File: config.mk
export PLATFORM = asap7
export DESIGN_NAME = mux_scan_sampler
export DESIGN_NICKNAME = d
export VERILOG_FILES = /design/src/rtl/mux_scan_sampler.sv
export SDC_FILE = /design/constraint.sdc
export NUM_CORES = 1
export LEC_CHECK = 0
export BUFFER_PORTS_ARGS = -buffer_cell BUFx4_ASAP7_75t_R
export CAP_MARGIN = 10
export CORE_MARGIN = 1
export CORE_UTILIZATION = 64
export CORNER = TC
export DETAILED_ROUTE_END_ITERATION = 10
export MAX_ROUTING_LAYER = M5
export PLACE_DENSITY = 0.85
export SYNTH_ARGS = -nofsm -noshare
export SYNTH_HDL_FRONTEND = slang
export SYNTH_SLANG_ARGS = --single-unit
File: constraint.sdc
# times in ps, capacitances in fF
create_clock -name clk -period 445 [get_ports clk]
set_input_delay 44.5 -clock clk [delete_from_list [all_inputs] [get_ports clk]]
set_output_delay 44.5 -clock clk [all_outputs]
set_load 2 [all_outputs]
File: src/rtl/mux_scan_sampler.sv
// mux_scan_sampler: steps the select lines of an external 4-to-1 mux through
// all four inputs at a divided rate, samples the mux output at the end of each
// step and presents the four samples as a nibble with a one-cycle valid pulse.
//
// Optional build macro MUX_SCAN_CONTINUOUS_EN: when defined, a completed scan
// rolls straight into the next one (free-running after the first start) and
// only resetn returns the block to IDLE. Undefined gives single-shot scans.
module mux_scan_sampler #(
  parameter int DIV_MAX = 49999999,
  parameter int DIV_W   = 26
) (
  input  logic       clk,
  input  logic       resetn,
  input  logic       start,
  input  logic       mux_out,
  output logic [1:0] sel,
  output logic [3:0] sample,
  output logic       valid,
  output logic       busy
);

  typedef enum logic [1:0] {
    IDLE = 2'd0,
    SCAN = 2'd1,
    DONE = 2'd2
  } state_t;

  localparam logic [DIV_W-1:0] DIV_RELOAD = DIV_W'(DIV_MAX);
  localparam logic [DIV_W-1:0] DIV_ONE    = DIV_W'(1);

  state_t           state;
  state_t           next_state;
  logic [DIV_W-1:0] divider;
  logic             tick;

  // A step ends when the divider has counted down to zero while scanning;
  // gating with SCAN keeps a DIV_MAX of zero from ticking in IDLE/DONE.
  assign tick = (state == SCAN) && (divider == '0);

  // State register with synchronous active-low reset.
  always_ff @(posedge clk) begin
    if (!resetn) begin
      state <= IDLE;
    end else begin
      state <= next_state;
    end
  end

  // Next-state logic: start only matters in IDLE, the fourth capture ends a scan.
  always_comb begin
    next_state = state;
    case (state)
      IDLE: begin
        if (start) next_state = SCAN;
      end
      SCAN: begin
        if (tick && (sel == 2'd3)) next_state = DONE;
      end
      DONE: begin
`ifdef MUX_SCAN_CONTINUOUS_EN
        next_state = SCAN;
`else
        next_state = IDLE;
`endif
      end
      default: next_state = IDLE;
    endcase
  end

  // Divider, select and sample registers; capture happens at the end of each
  // step so sel has been stable for the full step before mux_out is taken.
  always_ff @(posedge clk) begin
    if (!resetn) begin
      sel     <= 2'd0;
      sample  <= 4'b0000;
      divider <= DIV_RELOAD;
    end else begin
      case (state)
        SCAN: begin
          if (tick) begin
            sample[sel] <= mux_out;
            divider     <= DIV_RELOAD;
            if (sel != 2'd3) sel <= sel + 2'd1;
          end else begin
            divider <= divider - DIV_ONE;
          end
        end
        default: begin
          sel     <= 2'd0;
          divider <= DIV_RELOAD;
        end
      endcase
    end
  end

  // Status outputs decoded from the state.
  always_comb begin
    valid = (state == DONE);
    busy  = (state == SCAN);
  end

endmodule

==> flow_metrics.env <==
export IMPL_run_status="finished clean"
export IMPL_arrival_ps=403
export IMPL_coreArea_um2=35.93
export IMPL_yosys_area_top_type="DFFHQNx1"
export IMPL_dieArea_um2=65.25
export IMPL_ant_nets=0
export IMPL_fill_cells=169
export IMPL_synth_top_area_share_pct=41.92
export IMPL_wl_m4_um=18
export IMPL_clock_root_buffer="BUFx2"
export IMPL_setup_slack_ps=92.45
export IMPL_grt_pass1_wl_um=571
export IMPL_start_util_pct=65.83
export IMPL_clkSinkCount=34
export IMPL_vias_per_cell=6.425
export IMPL_seq_area_frac_synth_pct=41.92
export IMPL_cts_tree="built"
export IMPL_min_period_ps=352.5
export IMPL_finalHoldViolations=0
export IMPL_wl_m2_um=134
export IMPL_grt_overflow=0
export IMPL_fp_dieW_um=8.078
export IMPL_p_per_area_mw_per_mm2=5914
export IMPL_wl_um=326
export IMPL_areaGrowthSynthToFinish_pct=10.66
export IMPL_r2r_setup_slack_ps=92
export IMPL_synthDistinctLibCells=28
export IMPL_synth_top_cells_by_count="DFFHQNx1, XNOR2x2, AND2x2"
export IMPL_ctsHtreeMaxLevel=2
export IMPL_cap_violations=0
export IMPL_min_period_over_period_pct=79.22
export IMPL_yosysWarningCount=1
export IMPL_drive_above_1_share_pct=41.76
export IMPL_synth_cell_area_um2=23.65
export IMPL_end_kind="register"
export IMPL_startpoint_type="register"
export IMPL_maxSlewViolCount=0
export IMPL_syn_area_per_cell_um2=0.1497
export IMPL_num_antenna_cells=0
export IMPL_synth_most_common_cell="DFFHQNx1"
export IMPL_grt_pass1_vias=1334
export IMPL_synth_top_flop_cell="DFFHQNx1"
export IMPL_worstHoldPathType="primary input to register"
export IMPL_max_freq_mhz=2836
export IMPL_grt_max_degree=17
export IMPL_critPathKind="register to register"
export IMPL_cts_setup_buffers=0
export IMPL_synth_seq_cells=34
export IMPL_fin_skew_ps=5.490
export IMPL_rows=22
export IMPL_synthCells=158
export IMPL_dp_slack_ps=97.29
export IMPL_path_clk_slew_ps=31
export IMPL_wire_per_inst_um=1.523
export IMPL_rsz0062_at_grt="false"
export IMPL_cp_required_ps=495
export IMPL_postCtsResizedCells=0
export IMPL_setup_viol=0
export IMPL_synth_async_sr_flop_share_pct=0
export IMPL_p_leak_nw=24.49
export IMPL_die_y_um=8.078
export IMPL_numCtsBuffers=5
export IMPL_drtIter0Drc=14
export IMPL_gp_congestion=0.5394
export IMPL_port_buffers=11
export IMPL_setup_tns_final_ps=0
export IMPL_hpwlAfterDp_um=242.3
export IMPL_syn_nets=162
export IMPL_worstPathMaxFanout=16
export IMPL_num_vias=1375
export IMPL_first_pass_iters=3
export IMPL_drc=0
export IMPL_fin_nets=174
export IMPL_ir_drop_mv=1.995
export IMPL_clock_latency_ps=52
export IMPL_cts_hold_buffers=0
export IMPL_ys_top_cells_by_area="DFFHQNx1, XNOR2x2, AND2x2"
export IMPL_dr_wl_m3_um=164
export IMPL_io_pins=12
export IMPL_clk_path_buf_depth=2
export IMPL_worst_slew_pin_slew_ps=121.5
export IMPL_grt_use_total_pct=9.003
export IMPL_slew_headroom_pct=62.04
worst paths after layout:
path | startpoint | end | depth (start not counted)
setup / recovery | divider[3]$_SDFF_PP1_ | divider[24]$_SDFF_PP0_ | 5
hold / removal | mux_out | sample[3]$_SDFFE_PN0P_ | 3
setup reg to reg | divider[3]$_SDFF_PP1_ | divider[24]$_SDFF_PP0_ | 5
hold reg to reg | divider[25]$_SDFF_PP1_ | divider[25]$_SDFF_PP1_ | 1
per-stage QoR:
stage | instances | hold WS, ps | cell area [um^2] | util, % | power [mW]
floorplan | 158 | 49.82 | 23.65 | - | 0.09815
detailed placement | 207 | 52.67 | 25.40 | 70.70 | 0.09936
global route | 214 | 38.66 | 26.17 | 72.85 | 0.1576
global placement | 207 | 51.61 | 25.40 | 70.70 | 0.09926
finish | 214 | 41.05 | 26.17 | 72.85 | 0.1548
CTS | 214 | 39.52 | 26.17 | 72.85 | 0.1553
layer usage:
layer | GRT usage, % | share of wire [%] | up-vias
M5 | 2.445 | 2.5 | 0
M3 | 13.50 | 50 | 53
M4 | 2.958 | 5.5 | 10
M7 | - | 0 | -
M1 | - | - | 564
M2 | 14.87 | 41 | 748
M6 | - | 0 | 0
critical path, cell delays in order, from the launching register on:
cell,delay [ps]
DFFHQNx1,69
AND5x2,50
AND4x2,66
AND3x4,49
NOR2x2,44
OA211x2,67
kinds of logic after synthesis:
| group | synth area share [%] |
|---|---|
| AO/OA/AOI/OAI | 9.186 |
| XOR/XNOR | 12.21 |
| buffers and inverters | 4.439 |
| flip-flops | 41.92 |
| AND/OR/NAND/NOR | 32.24 |
registers in the layout (all words and copies together) (netlist names):
register  count
sample        4
divider      26
sel           2
state         2
final cells by class:
| type | count | area, um^2 | area share [%] |
|---|---|---|---|
| Clock buffer | 7 | 0.7727 | 2.953 |
| Timing Repair Buffer | 11 | 1.123 | 4.290 |
| Multi-Input combinational cell | 109 | 12.68 | 48.47 |
| Tap cell | 44 | 1.283 | 4.903 |
| Sequential cell | 34 | 9.914 | 37.88 |
| Inverter | 9 | 0.3937 | 1.504 |
where the power goes:
group	switching, mW	internal, mW	total (mW)
logic	0.00303	0.00207	0.00511
registers	0.000353	0.0899	0.0902
clock network	0.0292	0.0302	0.0594
layout by cell type, fill, tap and decap left out, types with 5 or more instances in the layout:
cell type  count
INVx1          9
NAND2x2        6
DFFHQNx1      34
OA21x2         5
BUFx4         11
XOR2x2         6
BUFx2          5
XNOR2x2       12
AND4x1         7
AND5x1         5
NAND2x1       10
AND3x1         7
NOR2x1         7
OR3x1          9
AND2x2        11
Power figures use the tool's default switching activity.
